File: src/rtl/pp_seq_multiplier_if.sv
// Bundles the request and external 2x2 multiplier signals of the sequential partial-product multiplier.
// The slave side is the multiplier core; the master side is the requester and the external 2-bit multiplier.
interface pp_seq_multiplier_if;
  logic        start;
  logic        mode;
  logic [7:0]  a;
  logic [7:0]  b;
  logic [1:0]  mul_a;
  logic [1:0]  mul_b;
  logic [3:0]  mul_result;
  logic        busy;
  logic        done;
  logic [15:0] product;

  modport master (
    output start, mode, a, b, mul_result,
    input  mul_a, mul_b, busy, done, product
  );

  modport slave (
    input  start, mode, a, b, mul_result,
    output mul_a, mul_b, busy, done, product
  );
endinterface

File: src/rtl/pp_seq_multiplier.sv
// Sequential 8x8 (or dual 4x4 SIMD) unsigned multiplier that feeds 2-bit operand slices to an
// external 2x2 multiplier and accumulates shifted partial products over 16 (or 8) steps.
module pp_seq_multiplier (
  input  logic                CLK,
  input  logic                nrst,
  pp_seq_multiplier_if.slave  bus
);

  typedef enum logic [1:0] {
    IDLE = 2'd0,
    RUN  = 2'd1,
    DONE = 2'd2
  } state_t;

  // Bit positions of the two operand slices and the shift of the resulting partial product.
  typedef struct packed {
    logic [2:0] pos_a;
    logic [2:0] pos_b;
    logic [3:0] shift;
  } step_t;

  function automatic step_t step_pos(input logic md, input logic [3:0] k);
    step_t s;
    if (!md) begin
      s.pos_a = {k[1:0], 1'b0};
      s.pos_b = {k[3:2], 1'b0};
      s.shift = {1'b0, s.pos_a} + {1'b0, s.pos_b};
    end else begin
      // k[2] selects the lane; the lane offset of 4 bits on the operands becomes 8 on the product.
      s.pos_a = {k[2], k[0], 1'b0};
      s.pos_b = {k[2], k[1], 1'b0};
      s.shift = {k[2], 3'b000} + {2'b00, k[0], 1'b0} + {2'b00, k[1], 1'b0};
    end
    return s;
  endfunction

  state_t      state_reg;
  logic [3:0]  k_reg;
  logic [15:0] acc_reg;
  logic [15:0] product_reg;
  logic [7:0]  a_reg;
  logic [7:0]  b_reg;
  logic        mode_reg;
  logic [1:0]  mul_a_reg;
  logic [1:0]  mul_b_reg;
  logic        busy_reg;
  logic        done_reg;

  step_t       cur_step;
  step_t       nxt_step;
  step_t       first_step;
  logic [3:0]  k_next;
  logic [15:0] term;
  logic [15:0] acc_next;
  logic        last_step;

  always_comb begin
    k_next     = k_reg + 4'd1;
    cur_step   = step_pos(mode_reg, k_reg);
    nxt_step   = step_pos(mode_reg, k_next);
    first_step = step_pos(bus.mode, 4'd0);
    term       = {12'd0, bus.mul_result} << cur_step.shift;
    acc_next   = acc_reg + term;
    last_step  = mode_reg ? (k_reg == 4'd7) : (k_reg == 4'd15);
  end

  always_ff @(posedge CLK or negedge nrst) begin
    if (!nrst) begin
      state_reg   <= IDLE;
      k_reg       <= 4'd0;
      acc_reg     <= 16'd0;
      product_reg <= 16'd0;
      a_reg       <= 8'd0;
      b_reg       <= 8'd0;
      mode_reg    <= 1'b0;
      mul_a_reg   <= 2'd0;
      mul_b_reg   <= 2'd0;
      busy_reg    <= 1'b0;
      done_reg    <= 1'b0;
    end else begin
      case (state_reg)
        IDLE: begin
          done_reg <= 1'b0;
          if (bus.start) begin
            state_reg <= RUN;
            a_reg     <= bus.a;
            b_reg     <= bus.b;
            mode_reg  <= bus.mode;
            k_reg     <= 4'd0;
            acc_reg   <= 16'd0;
            // Slices for step 0 are registered here so the first RUN cycle already presents them.
            mul_a_reg <= bus.a[first_step.pos_a +: 2];
            mul_b_reg <= bus.b[first_step.pos_b +: 2];
            busy_reg  <= 1'b1;
          end
        end
        RUN: begin
          acc_reg <= acc_next;
          k_reg   <= k_next;
          if (last_step) begin
            state_reg   <= DONE;
            product_reg <= acc_next;
            mul_a_reg   <= 2'd0;
            mul_b_reg   <= 2'd0;
            busy_reg    <= 1'b0;
            done_reg    <= 1'b1;
          end else begin
            mul_a_reg <= a_reg[nxt_step.pos_a +: 2];
            mul_b_reg <= b_reg[nxt_step.pos_b +: 2];
          end
        end
        DONE: begin
          state_reg <= IDLE;
          done_reg  <= 1'b0;
        end
        default: begin
          state_reg <= IDLE;
          busy_reg  <= 1'b0;
          done_reg  <= 1'b0;
          mul_a_reg <= 2'd0;
          mul_b_reg <= 2'd0;
        end
      endcase
    end
  end

  assign bus.mul_a   = mul_a_reg;
  assign bus.mul_b   = mul_b_reg;
  assign bus.busy    = busy_reg;
  assign bus.done    = done_reg;
  assign bus.product = product_reg;

endmodule

File: src/flat_wrapper.sv
// flat-port wrapper written by rule: the top's interface ports become plain ports
module pp_seq_multiplier_flat 
  (CLK, nrst, bus_start, bus_mode, bus_a, bus_b, bus_mul_result, bus_mul_a, bus_mul_b, bus_busy, bus_done, bus_product);
  pp_seq_multiplier_if bus_i ();
  input  logic CLK;
  input  logic nrst;
  input wire logic [$bits(bus_i.start)-1:0] bus_start;
  input wire logic [$bits(bus_i.mode)-1:0] bus_mode;
  input wire logic [$bits(bus_i.a)-1:0] bus_a;
  input wire logic [$bits(bus_i.b)-1:0] bus_b;
  input wire logic [$bits(bus_i.mul_result)-1:0] bus_mul_result;
  output wire logic [$bits(bus_i.mul_a)-1:0] bus_mul_a;
  output wire logic [$bits(bus_i.mul_b)-1:0] bus_mul_b;
  output wire logic [$bits(bus_i.busy)-1:0] bus_busy;
  output wire logic [$bits(bus_i.done)-1:0] bus_done;
  output wire logic [$bits(bus_i.product)-1:0] bus_product;
  assign bus_i.start = bus_start;
  assign bus_i.mode = bus_mode;
  assign bus_i.a = bus_a;
  assign bus_i.b = bus_b;
  assign bus_i.mul_result = bus_mul_result;
  assign bus_mul_a = bus_i.mul_a;
  assign bus_mul_b = bus_i.mul_b;
  assign bus_busy = bus_i.busy;
  assign bus_done = bus_i.done;
  assign bus_product = bus_i.product;
  pp_seq_multiplier u_core (.CLK(CLK), .nrst(nrst), .bus(bus_i));
endmodule
File: config.mk
export PLATFORM = ihp-sg13g2
export DESIGN_NAME = pp_seq_multiplier_flat
export DESIGN_NICKNAME = d
export VERILOG_FILES = /design/src/rtl/pp_seq_multiplier_if.sv /design/src/rtl/pp_seq_multiplier.sv /design/src/flat_wrapper.sv
export SDC_FILE = /design/constraint.sdc
export NUM_CORES = 1
export LEC_CHECK = 0
export ABC_AREA = 1
export ABC_CLOCK_PERIOD_IN_PS = 5100
export BUFFER_PORTS_ARGS = -buffer_cell sg13g2_buf_2
export CAP_MARGIN = 20
export CORE_ASPECT_RATIO = 1.4
export CORE_MARGIN = 22
export CORE_UTILIZATION = 50
export DETAILED_ROUTE_END_ITERATION = 6
export PLACE_DENSITY = 0.79
export SLEW_MARGIN = 5
export SYNTH_ARGS = -nofsm -noshare
export SYNTH_HDL_FRONTEND = slang
export SYNTH_SLANG_ARGS = --single-unit
File: constraint.sdc
create_clock -name CLK -period 5.1 [get_ports CLK]
set_clock_uncertainty 0.2 [all_clocks]
set_input_delay 0.51 -clock CLK [delete_from_list [all_inputs] [get_ports CLK]]
set_output_delay 0.51 -clock CLK [all_outputs]
set_load 0.01 [all_outputs]
==> flow_summary_export.csv, run 1 <==
group,metric,value,unit
setup_path,critPathMaxStageDelay,270,ps
floorplanning,die_h,175,µm
sta,rsz0062_at_grt,"false",
drt,detail_route.iter0.violations,150,
setup_path,reg2reg_from,"u_core.k_reg[1]$_DFFE_PN0P_",
global_route,grt_usage,6.33,%
floorplanning,core,12000,µm²
placed_design,post-place-ws,2330,ps
logic_synthesis,yosysUniqueCellTypes,23,
setup_path,end_kind,"flip-flop",
placed_design,finalWeightedCongestion,0.517,
global_route,overflow,0,
logic_synthesis,netlist_instances,399,
drt,drc,0,
setup_path,startpoint,"u_core.k_reg[1]$_DFFE_PN0P_",
finish,drive_above_1_share,18.1,%
cts,cts_tree,"done",
pwr,irDropWorstVdd,2.74,mV
setup_path,required,5110,ps
cts,clock-sinks,61,
sta,setup_viol,0,
floorplanning,std_cell_rows,34,
drt,ant_nets,0,
sta,tns,0,ps
setup_path,worst-path-buf-inv,1,
pwr,power_frac_comb,39.3,%
sta,whs,94.2,ps
cts,clk_pin_slew_worst_paths,30,ps
drt,wl,10.5,mm
pwr,p_leak,353,nW
logic_synthesis,netlist.area_leader.share,48.7,%
floorplanning,dieWidth,138,µm
cts,cts_resized,0,
sta,slew_viol_final,0,
finish,nets,499,
drt,drt-metal2-wl,5.76,mm
outcome,status,"complete, but fails checks",
floorplanning,start_util,51.3,%
sta,hold_violations,0,
logic_synthesis,synth-seq-cells,61,
sta,period_share,55.3,%
sta,worst_pin_slew,379,ps
sta,slew_headroom,84.9,%
cts,postCtsHoldBufs,0,
job,max_cap_viol_count,0,
pwr,power.density,337,nW/µm²
pwr,p_clk_share,15.7,%
cts,clock_path_buffers,2,
setup_path,cpMostUsedCell,"nand2_2",
pwr,sw_frac_of_total,32.5,%
cts,clkLatencyLatePin,330,ps
floorplanning,dieArea,24100,µm²
hold_path,hp-start,"u_core.b_reg[1]$_DFFE_PN0P_",
setup_path,worst_setup_path_start_kind,"flip-flop",
logic_synthesis,syn_area,6130,µm²
drt,routed-via-count,2764,
pwr,p_int,0.00159,W
setup_path,crit_path_top_delay_cell,"dfrbpq_1",
finish,area_growth,13.8,%
global_route,grt_pass1_vias,2786,
hold_path,worstHoldPathType,"reg2reg",
global_route,antenna_found_initial,0,
placed_design,io_buffers,45,
cts,numCtsBuffers,17,
setup_path,crit_arrival,2830,ps
sta,finalCriticalPeriod,2820,ps
pwr,p_switching,0.000765,W
pwr,seqPwrFrac,45.1,%
cts,post-cts-setup-buffers,0,
setup_path,path_max_fanout,8,
pwr,total_power,0.00235,W
logic_synthesis,syn_nets,423,
drt,drtPass1Iterations,4,
logic_synthesis,syn_area_per_cell,15.4,µm²
floorplanning,ios,46,
drt,route.metal3.wl,4.38,mm
logic_synthesis,ys_seq_area_share,48.7,%
logic_synthesis,yosys.area.top_type,"dfrbpq_1",
finish,n_antenna_cell,0,
global_route,grt_pass1_wl,17.1,mm
logic_synthesis,synth_ff_type,"dfrbpq_1",
sta,final.setup.worst_slack,2280,ps
drt,routed_via_density,5.81,
placed_design,dp_hpwl,8.37,mm
global_route,grt_start_max_net_pins,17,
cts,htreeDepth,4,
logic_synthesis,yosys_warnings,1,
logic_synthesis,synthTopCellsByArea,"dfrbpq_1, nand2_1, mux2_1, o21ai_1, a21oi_1",
setup_path,path_class,"reg2reg",
sta,fmax,355,MHz
sta,drv_fanout,1,
setup_path,path_delay_family,"simple AND/OR/NAND/NOR gates",
floorplanning,tap_cells,0,
drt,wl_per_cell,22.1,µm
outcome,violations,"fanout limit",
cts,cts-root-buf,"buf_4",
drt,metal4_length,402,µm
==> Yosys cell counts, types with 4 or more instances <==
master     n
buf_1      6
nor2b_1   12
nor2_1    21
xnor2_1    8
a21oi_1   28
nand2_1   76
dfrbpq_1  61
a22oi_1    4
nand2_2   21
xor2_1    12
inv_1     46
nand3_1   27
o21ai_1   37
nand2b_1   6
mux2_1    24
==> path summary, 6_finish.rpt <==
kind                                             endpoint  slack [ps]  cells after the start
setup reg to reg           u_core.acc_reg[14]$_DFFE_PN0P_        2280                     30
min in group asynchronous     u_core.a_reg[7]$_DFFE_PN0P_         380                      2
max in group asynchronous   u_core.acc_reg[2]$_DFFE_PN0P_        3600                      5
setup / recovery           u_core.acc_reg[14]$_DFFE_PN0P_        2280                     30
hold / removal                u_core.b_reg[1]$_DFFE_PN0P_          90                      2
hold reg to reg               u_core.b_reg[1]$_DFFE_PN0P_          90                      2
==> cell type report <==
class / instances / area, µm²
sequential: 61 / 2990
multi-input combinational: 283 / 2770
inverter: 46 / 250
timing repair buffer: 66 / 561
clock inverter: 3 / 16.3
fill: 654 / 4990
clock buffer: 17 / 392
==> per-stage QoR <==
step	instance area (µm²)	instances	utilization, %
6_report	6980	476	58.3
5_1_grt	6980	476	58.3
4_1_cts	6980	476	58.3
3_5_place_dp	6570	456	54.9
3_3_place_gp	6570	456	54.9
2_1_floorplan	6130	399	-
==> power groups by stage <==
stage / Combinational (W) / Clock (W) / Sequential, W
floorplan: 0.000695 / 0 / 0.00106
global placement: 0.000889 / 0 / 0.00106
detailed placement: 0.000925 / 0 / 0.00107
CTS: 0.000928 / 0.000377 / 0.00106
global route: 0.00104 / 0.000398 / 0.00108
finish: 0.000923 / 0.000368 / 0.00106
==> worst min-delay path, stage by stage, from the launching register on <==
cell and delay [ps]:
dfrbpq_1 160, inv_1 40, a21oi_1 50
==> cells in the final DEF, fill, tap and decap left out, types with 24 or more instances in the layout <==
| cell | instances |
|---|---|
| a21oi_1 | 28 |
| o21ai_1 | 37 |
| mux2_1 | 24 |
| dfrbpq_1 | 61 |
| inv_1 | 49 |
| buf_2 | 45 |
| nand2_1 | 76 |
| nand3_1 | 27 |
==> per-layer routing <==
layer | vias to the layer above | part of all wire (%) | global-route usage (%)
Metal1 | 1500 | - | -
Metal2 | 1199 | 55 | 16.8
Metal3 | 65 | 42 | 9.33
Metal4 | 0 | 3.8 | 0.117
Metal5 | - | 0 | 0
==> kinds of logic (layout without fill, tap and decap cells) <==
logic type | count (synthesis) | count (layout) | synth area share, %
simple gates | 169 | 169 | 22.9
compound gates | 70 | 70 | 10.5
flops | 61 | 61 | 48.7
buf+inv | 55 | 132 | 6.06
mux | 24 | 24 | 7.10
xor+xnor | 20 | 20 | 4.73
Power figures use the tool's default switching activity.
==> run 2, diff against run 1 <==
--- a/config.mk
+++ b/config.mk
@@ -6,14 +6,14 @@
 export NUM_CORES = 1
 export LEC_CHECK = 0
 export ABC_AREA = 1
-export ABC_CLOCK_PERIOD_IN_PS = 5100
+export ABC_CLOCK_PERIOD_IN_PS = 2500
 export BUFFER_PORTS_ARGS = -buffer_cell sg13g2_buf_2
 export CAP_MARGIN = 20
 export CORE_ASPECT_RATIO = 1.4
 export CORE_MARGIN = 22
 export CORE_UTILIZATION = 50
 export DETAILED_ROUTE_END_ITERATION = 6
-export PLACE_DENSITY = 0.79
+export PLACE_DENSITY = 0.82
 export SLEW_MARGIN = 5
 export SYNTH_ARGS = -nofsm -noshare
 export SYNTH_HDL_FRONTEND = slang
==> constraint.sdc (replaced) <==
create_clock -name CLK -period 2.5 [get_ports CLK]
set_clock_uncertainty 0.2 [all_clocks]
set_input_delay 0.25 -clock CLK [delete_from_list [all_inputs] [get_ports CLK]]
set_output_delay 0.25 -clock CLK [all_outputs]
set_load 0.01 [all_outputs]
==> run 2 against run 1 <==
Compared with the run above: largest cell class unchanged; worst setup slack got worse by 2400 ps; combinational power grew to 2.6 times the previous value; sequential power is 100% higher; count of clock-buffer cells in the layout is the same; global-route usage up 0.98 points; via count is 15% higher; core utilization is 6.9 points higher; wire length increased by 16%; cell count up 17%; the run ends with fanout limit, setup timing unresolved; critical path depth down 3; hold slack better by 3.9 ps; sequential cell count did not move.
==> flow_summary_export.csv, run 2 (synthesis gave the netlist of run 1 again) <==
group,metric,value,unit
global_route,grt_start_max_net_pins,17,
finish,final_cell_mix,"buf_1, nand2_1, dfrbpq_1, buf_2, inv_1",
drt,wl_per_cell,22.0,µm
drt,route.metal3.wl,4.61,mm
setup_path,cpMostUsedCell,"nand2_2",
setup_path,path_class,"reg2reg",
setup_path,crit_arrival,2640,ps
pwr,p_int,0.00353,W
cts,clkLatencyLatePin,330,ps
outcome,status,"complete, but fails checks",
drt,metal4_length,874,µm
setup_path,end_kind,"flip-flop",
setup_path,path_max_fanout,5,
drt,routed_via_density,5.70,
floorplanning,std_cell_rows,34,
floorplanning,die_h,175,µm
floorplanning,start_util,51.3,%
drt,ant_nets,0,
setup_path,worst_setup_path_start_kind,"flip-flop",
sta,hold_violations,0,
pwr,p_switching,0.00176,W
placed_design,dp_cells,470,
floorplanning,tap_cells,0,
sta,finalCriticalPeriod,2630,ps
placed_design,dp_hpwl,8.63,mm
finish,nets,578,
drt,detail_route.iter0.violations,136,
sta,worst_pin_slew,343,ps
global_route,grt_usage,7.31,%
pwr,power_frac_comb,44.9,%
cts,cts-root-buf,"buf_4",
finish,drive_above_1_share,19.8,%
drt,drc,0,
sta,drv_fanout,1,
sta,rsz0062_at_grt,"true",
drt,routed-via-count,3165,
pwr,p_leak,319,nW
pwr,seqPwrFrac,40.9,%
sta,period_share,105,%
floorplanning,dieArea,24100,µm²
setup_path,critPathMaxStageDelay,220,ps
pwr,total_power,0.00529,W
floorplanning,dieWidth,138,µm
finish,final_common_cell,"buf_1",
pwr,p_clk_share,14.2,%
cts,clock_path_buffers,2,
drt,wl,12.2,mm
sta,fmax,381,MHz
placed_design,finalWeightedCongestion,0.517,
floorplanning,core,12000,µm²
outcome,violations,"fanout limit, setup timing",
global_route,antenna_found_initial,0,
cts,htreeDepth,4,
placed_design,io_buffers,45,
pwr,sw_frac_of_total,33.2,%
job,max_cap_viol_count,0,
setup_path,crit_path_top_delay_cell,"dfrbpq_2",
sta,slew_viol_final,0,
global_route,grt_pass1_vias,3147,
finish,n_antenna_cell,0,
finish,stdcell_count,555,
pwr,power.density,678,nW/µm²
sta,setup_viol,10,
cts,cts_tree,"done",
hold_path,worstHoldPathType,"reg2reg",
pwr,irDropWorstVdd,6.13,mV
drt,drt-metal2-wl,6.71,mm
drt,drtPass1Iterations,4,
cts,clock-sinks,61,
floorplanning,ios,46,
sta,final.setup.worst_slack,-127,ps
finish,area_growth,27.3,%
sta,slew_headroom,86.3,%
setup_path,required,2520,ps
global_route,grt_pass1_wl,19.8,mm
finish,num-fill-cells,579,
cts,clk_pin_slew_worst_paths,30,ps
cts,numCtsBuffers,17,
global_route,overflow,0,
## run 2: repair_timing
item,CTS,global route
setup buffers,41,16
resized for setup,8,16
endpoints found under the hold margin,26,0
hold buffers,19,0
pin swaps,7,16
setup endpoints to repair,8,18
## run 2: layout make-up
cell class	count	area (µm²)	share of cell area, %
clock inverter	3	16.3	0.209
inverter	46	256	3.28
timing repair buffer	145	1330	17.0
clock buffer	17	392	5.02
sequential	61	3000	38.4
multi-input combinational	283	2820	36.1
## run 2: worst max-delay path: cells and delay by family, from the launching register on
family	cells	cell delay (ps)
xor+xnor	1	160
simple gates	23	1580
compound gates	3	350
flops	1	220
## run 2: worst paths after layout
path | startpoint | endpoint | slack (ps) | cells after the start
setup / recovery | u_core.k_reg[0]$_DFFE_PN0P_ | u_core.acc_reg[14]$_DFFE_PN0P_ | -130 | 27
max in group asynchronous | nrst | u_core.state_reg[1]$_DFFE_PN0P_ | 1220 | 4
hold / removal | u_core.bus.product[14]$_DFFE_PN0P_ | u_core.bus.product[14]$_DFFE_PN0P_ | 100 | 2
min in group asynchronous | nrst | u_core.bus.mul_a[0]$_DFFE_PN0P_ | 320 | 2
setup reg to reg | u_core.k_reg[0]$_DFFE_PN0P_ | u_core.acc_reg[14]$_DFFE_PN0P_ | -130 | 27
hold reg to reg | u_core.bus.product[14]$_DFFE_PN0P_ | u_core.bus.product[14]$_DFFE_PN0P_ | 100 | 2
## run 2: through the flow
| stage | hold slack (ps) | util [%] | cell area (µm²) | worst slack, ps | setup TNS [ps] |
|---|---|---|---|---|---|
| after CTS | 96.4 | 64.4 | 7710 | 6.13 | 0 |
| final | 98.1 | 65.2 | 7810 | -127 | -897 |
| after detailed placement | 87.4 | 55.8 | 6680 | -78.9 | -312 |
| after global routing | 110 | 65.2 | 7810 | -305 | -2700 |
| after floorplan | 69.6 | - | 6130 | 73.1 | 0 |
| after global placement | 81.3 | 55.8 | 6680 | 36.9 | 0 |
## run 2: per-layer routing
metal	track usage (%)	up-vias	part of all wire, %
Metal5	0	-	0.0082
Metal1	-	1659	-
Metal4	0.661	2	7.2
Metal2	20.1	1371	55
Metal3	9.88	133	38
## run 2: power by group through the flow
stage                     clock (W)  sequential [W]  combinational [W]
after CTS                  0.000764         0.00217            0.00224
final                      0.000750         0.00217            0.00238
after global placement            0         0.00216            0.00186
after floorplan                   0         0.00216            0.00142
after detailed placement          0         0.00217            0.00194
after global routing       0.000804         0.00220            0.00267
==> run 3, diff against run 2 <==
--- a/config.mk
+++ b/config.mk
@@ -5,15 +5,14 @@
 export SDC_FILE = /design/constraint.sdc
 export NUM_CORES = 1
 export LEC_CHECK = 0
-export ABC_AREA = 1
 export ABC_CLOCK_PERIOD_IN_PS = 2500
 export BUFFER_PORTS_ARGS = -buffer_cell sg13g2_buf_2
 export CAP_MARGIN = 20
 export CORE_ASPECT_RATIO = 1.4
 export CORE_MARGIN = 22
-export CORE_UTILIZATION = 50
+export CORE_UTILIZATION = 35
 export DETAILED_ROUTE_END_ITERATION = 6
-export PLACE_DENSITY = 0.82
+export PLACE_DENSITY = 0.61
 export SLEW_MARGIN = 5
 export SYNTH_ARGS = -nofsm -noshare
 export SYNTH_HDL_FRONTEND = slang
==> run 3 against run 2 <==
Compared with the run above: the flow still finishes with violations (fanout limit, setup timing); design area is 20% higher; cell count is 15% higher; worst setup slack better by 98 ps; critical path depth is 12 lower; clock power is 77% higher; hold slack worse by 19 ps; core utilization is 21 points lower; combinational power is 11% higher; first-iteration DRC count is 98% higher; sequential cell count stayed put; global-route usage is 1.4 points lower; area after synthesis is 22% higher; highest routed layer is now Metal4.
==> flow_summary_export.csv, run 3 <==
group,metric,value,unit
cts,clkLatencyLatePin,300,ps
hold_path,worstHoldPathType,"reg2reg",
sta,hold_violations,0,
sta,setup_viol,5,
placed_design,dp_cells,580,
cts,clock_path_buffers,2,
global_route,overflow,0,
finish,final_common_cell,"buf_1",
drt,routed-via-count,4062,
logic_synthesis,syn_area,7510,µm²
floorplanning,tap_cells,0,
sta,rsz0062_at_grt,"true",
cts,numCtsBuffers,17,
drt,wl,15.9,mm
logic_synthesis,synth_ff_type,"dfrbpq_1",
global_route,grt_pass1_wl,24.8,mm
sta,tns,-73.4,ps
logic_synthesis,synthTopCellsByCount,"nand2_1, o21ai_1, dfrbpq_1",
drt,wl_per_cell,24.8,µm
finish,final_cell_mix,"buf_1, nand2_1, o21ai_1, dfrbpq_1, buf_2",
finish,final_area,9380,µm²
setup_path,required,2470,ps
finish,stdcell_count,641,
setup_path,worst_setup_path_start_kind,"flip-flop",
finish,area_growth,24.9,%
floorplanning,start_util,35.8,%
drt,detail_route.iter0.violations,269,
finish,drive_above_1_share,13.9,%
logic_synthesis,netlist.area_leader.share,39.8,%
logic_synthesis,syn_area_per_cell,14.9,µm²
pwr,total_power,0.00612,W
floorplanning,die_h,217,µm
sta,whs,79.3,ps
floorplanning,ios,46,
sta,finalCriticalPeriod,2530,ps
sta,slew_headroom,86.6,%
floorplanning,std_cell_rows,45,
setup_path,crit_arrival,2500,ps
outcome,status,"complete, but fails checks",
logic_synthesis,netlist_instances,505,
finish,n_antenna_cell,0,
drt,ant_nets,0,
hold_path,hp-start,"u_core.bus.product[4]$_DFFE_PN0P_",
floorplanning,dieWidth,168,µm
logic_synthesis,ys_seq_area_share,39.8,%
placed_design,dp_hpwl,12.1,mm
cts,htreeDepth,4,
cts,cts_tree,"done",
sta,final.setup.worst_slack,-29.1,ps
sta,fmax,395,MHz
logic_synthesis,yosysUniqueCellTypes,32,
setup_path,crit_chain,"mux2_2, xnor2_1, mux2_2, and3_2, a221oi_1, a21o_1, buf_1, a221oi_1, o21ai_1, buf_2, a21oi_2, buf_2, nand4_1, nand2_1, or4_1",
setup_path,reg2reg_from,"u_core.mode_reg$_DFFE_PN0P_",
setup_path,path_class,"reg2reg",
global_route,grt_start_max_net_pins,17,
logic_synthesis,syn_nets,529,
pwr,p_leak,788,nW
placed_design,io_buffers,45,
sta,worst_pin_slew,336,ps
global_route,antenna_found_initial,0,
setup_path,crit_path_top_delay_cell,"mux2_2",
pwr,power.density,653,nW/µm²
finish,seq_area,2990,µm²
cts,cts-root-buf,"buf_8",
global_route,grt_pass1_vias,3910,
job,max_cap_viol_count,0,
logic_synthesis,yosys_warnings,1,
drt,routed_via_density,6.34,
placed_design,finalWeightedCongestion,0.539,
finish,multi_input_area,4070,µm²
logic_synthesis,synthTopCellsByArea,"dfrbpq_1, o21ai_1, nand2_1, mux2_1, xnor2_1",
sta,slew_viol_final,0,
finish,nets,664,
setup_path,end_kind,"flip-flop",
setup_path,path_max_fanout,5,
cts,clk_pin_slew_worst_paths,30,ps
floorplanning,core,21000,µm²
finish,num-fill-cells,1266,
sta,period_share,101,%
floorplanning,dieArea,36500,µm²
sta,drv_fanout,1,
drt,drc,0,
drt,drtPass1Iterations,5,
setup_path,startpoint,"u_core.mode_reg$_DFFE_PN0P_",
global_route,grt_usage,5.91,%
pwr,irDropWorstVdd,24.7,mV
cts,clock-sinks,61,
logic_synthesis,yosysMostFrequentCell,"nand2_1",
logic_synthesis,yosys.area.top_type,"dfrbpq_1",
placed_design,place_area,8080,µm²
logic_synthesis,synth-seq-cells,61,
outcome,violations,"fanout limit, setup timing",
setup_path,critPathMaxStageDelay,250,ps
## run 3: cell count changes after synthesis, sizes merged, moves of 17 or more
cell   previous run  this run
nand3            27        10
buf               9        43
and2              2        20
o21ai            37        65
nand2            97        72
inv              46        20
## run 3: what timing repair did
item | in CTS | in global routing
hold endpoints to repair | 25 | 0
setup buffers | 3 | 36
setup endpoints to repair | 2 | 18
resized for setup | 1 | 16
pin swaps | 4 | 31
hold buffers | 18 | 0
## run 3: stage by stage
stage          setup WS [ps]  utilization, %
2_1_floorplan           3.83               -
3_3_place_gp            58.4            38.5
3_5_place_dp           -70.5            38.5
4_1_cts                 1.04            43.7
5_1_grt                 -197            44.7
6_report               -29.1            44.7
## run 3: path summary, 6_finish.rpt
kind,cells past startpoint,endpoint,slack (ps)
worst max-delay path,15,u_core.acc_reg[14]$_DFFE_PN0P_,-30
worst min-delay path,2,u_core.bus.product[4]$_DFFE_PN0P_,80
worst max register to register,15,u_core.acc_reg[14]$_DFFE_PN0P_,-30
worst min register to register,2,u_core.bus.product[4]$_DFFE_PN0P_,80
max in group asynchronous,5,u_core.state_reg[1]$_DFFE_PN0P_,1070
min in group asynchronous,2,u_core.b_reg[0]$_DFFE_PN0P_,360
## run 3: cell type report
type | instances | share of cell area (%)
clock buffers | 17 | 7.99
flip-flops and latches | 61 | 31.9
multi-input cells | 381 | 43.4
clock inverters | 3 | 0.174
inverters | 20 | 1.16
repair buffers | 159 | 15.3
## run 3: logic make-up (layout without fill, tap and decap cells)
| family | Yosys count | count (layout) | synth area share [%] |
|---|---|---|---|
| AOI/OAI and AO/OA | 135 | 135 | 18.0 |
| muxes | 33 | 33 | 9.06 |
| xor gates and xnor gates | 29 | 29 | 5.61 |
| buffers and inverters | 63 | 199 | 6.57 |
| and+or+nand+nor | 184 | 184 | 20.9 |
| DFF | 61 | 61 | 39.8 |
## run 3: where the power goes
part,switching (W),internal (W)
clock,0.000368,0.000959
sequential,0.000196,0.00195
combinational,0.00140,0.00124
total,0.00197,0.00415
## run 3: critical path: cells and delay by family (launching register included)
| family | cells | cell delay, ps |
|---|---|---|
| XOR/XNOR | 1 | 180 |
| AND/OR/NAND/NOR | 4 | 410 |
| buffers and inverters | 3 | 290 |
| flip-flops | 1 | 180 |
| AO/OA/AOI/OAI | 5 | 670 |
| multiplexers | 2 | 460 |
## run 3: layer usage
layer | up-vias | wire length [µm] | part of all wire, % | track usage, %
Metal3 | 147 | 6630 | 42 | 8.97
Metal1 | 2080 | - | - | -
Metal5 | - | 0 | 0 | 0
Metal2 | 1835 | 8430 | 53 | 15.4
Metal4 | 0 | 840 | 5.3 | 0
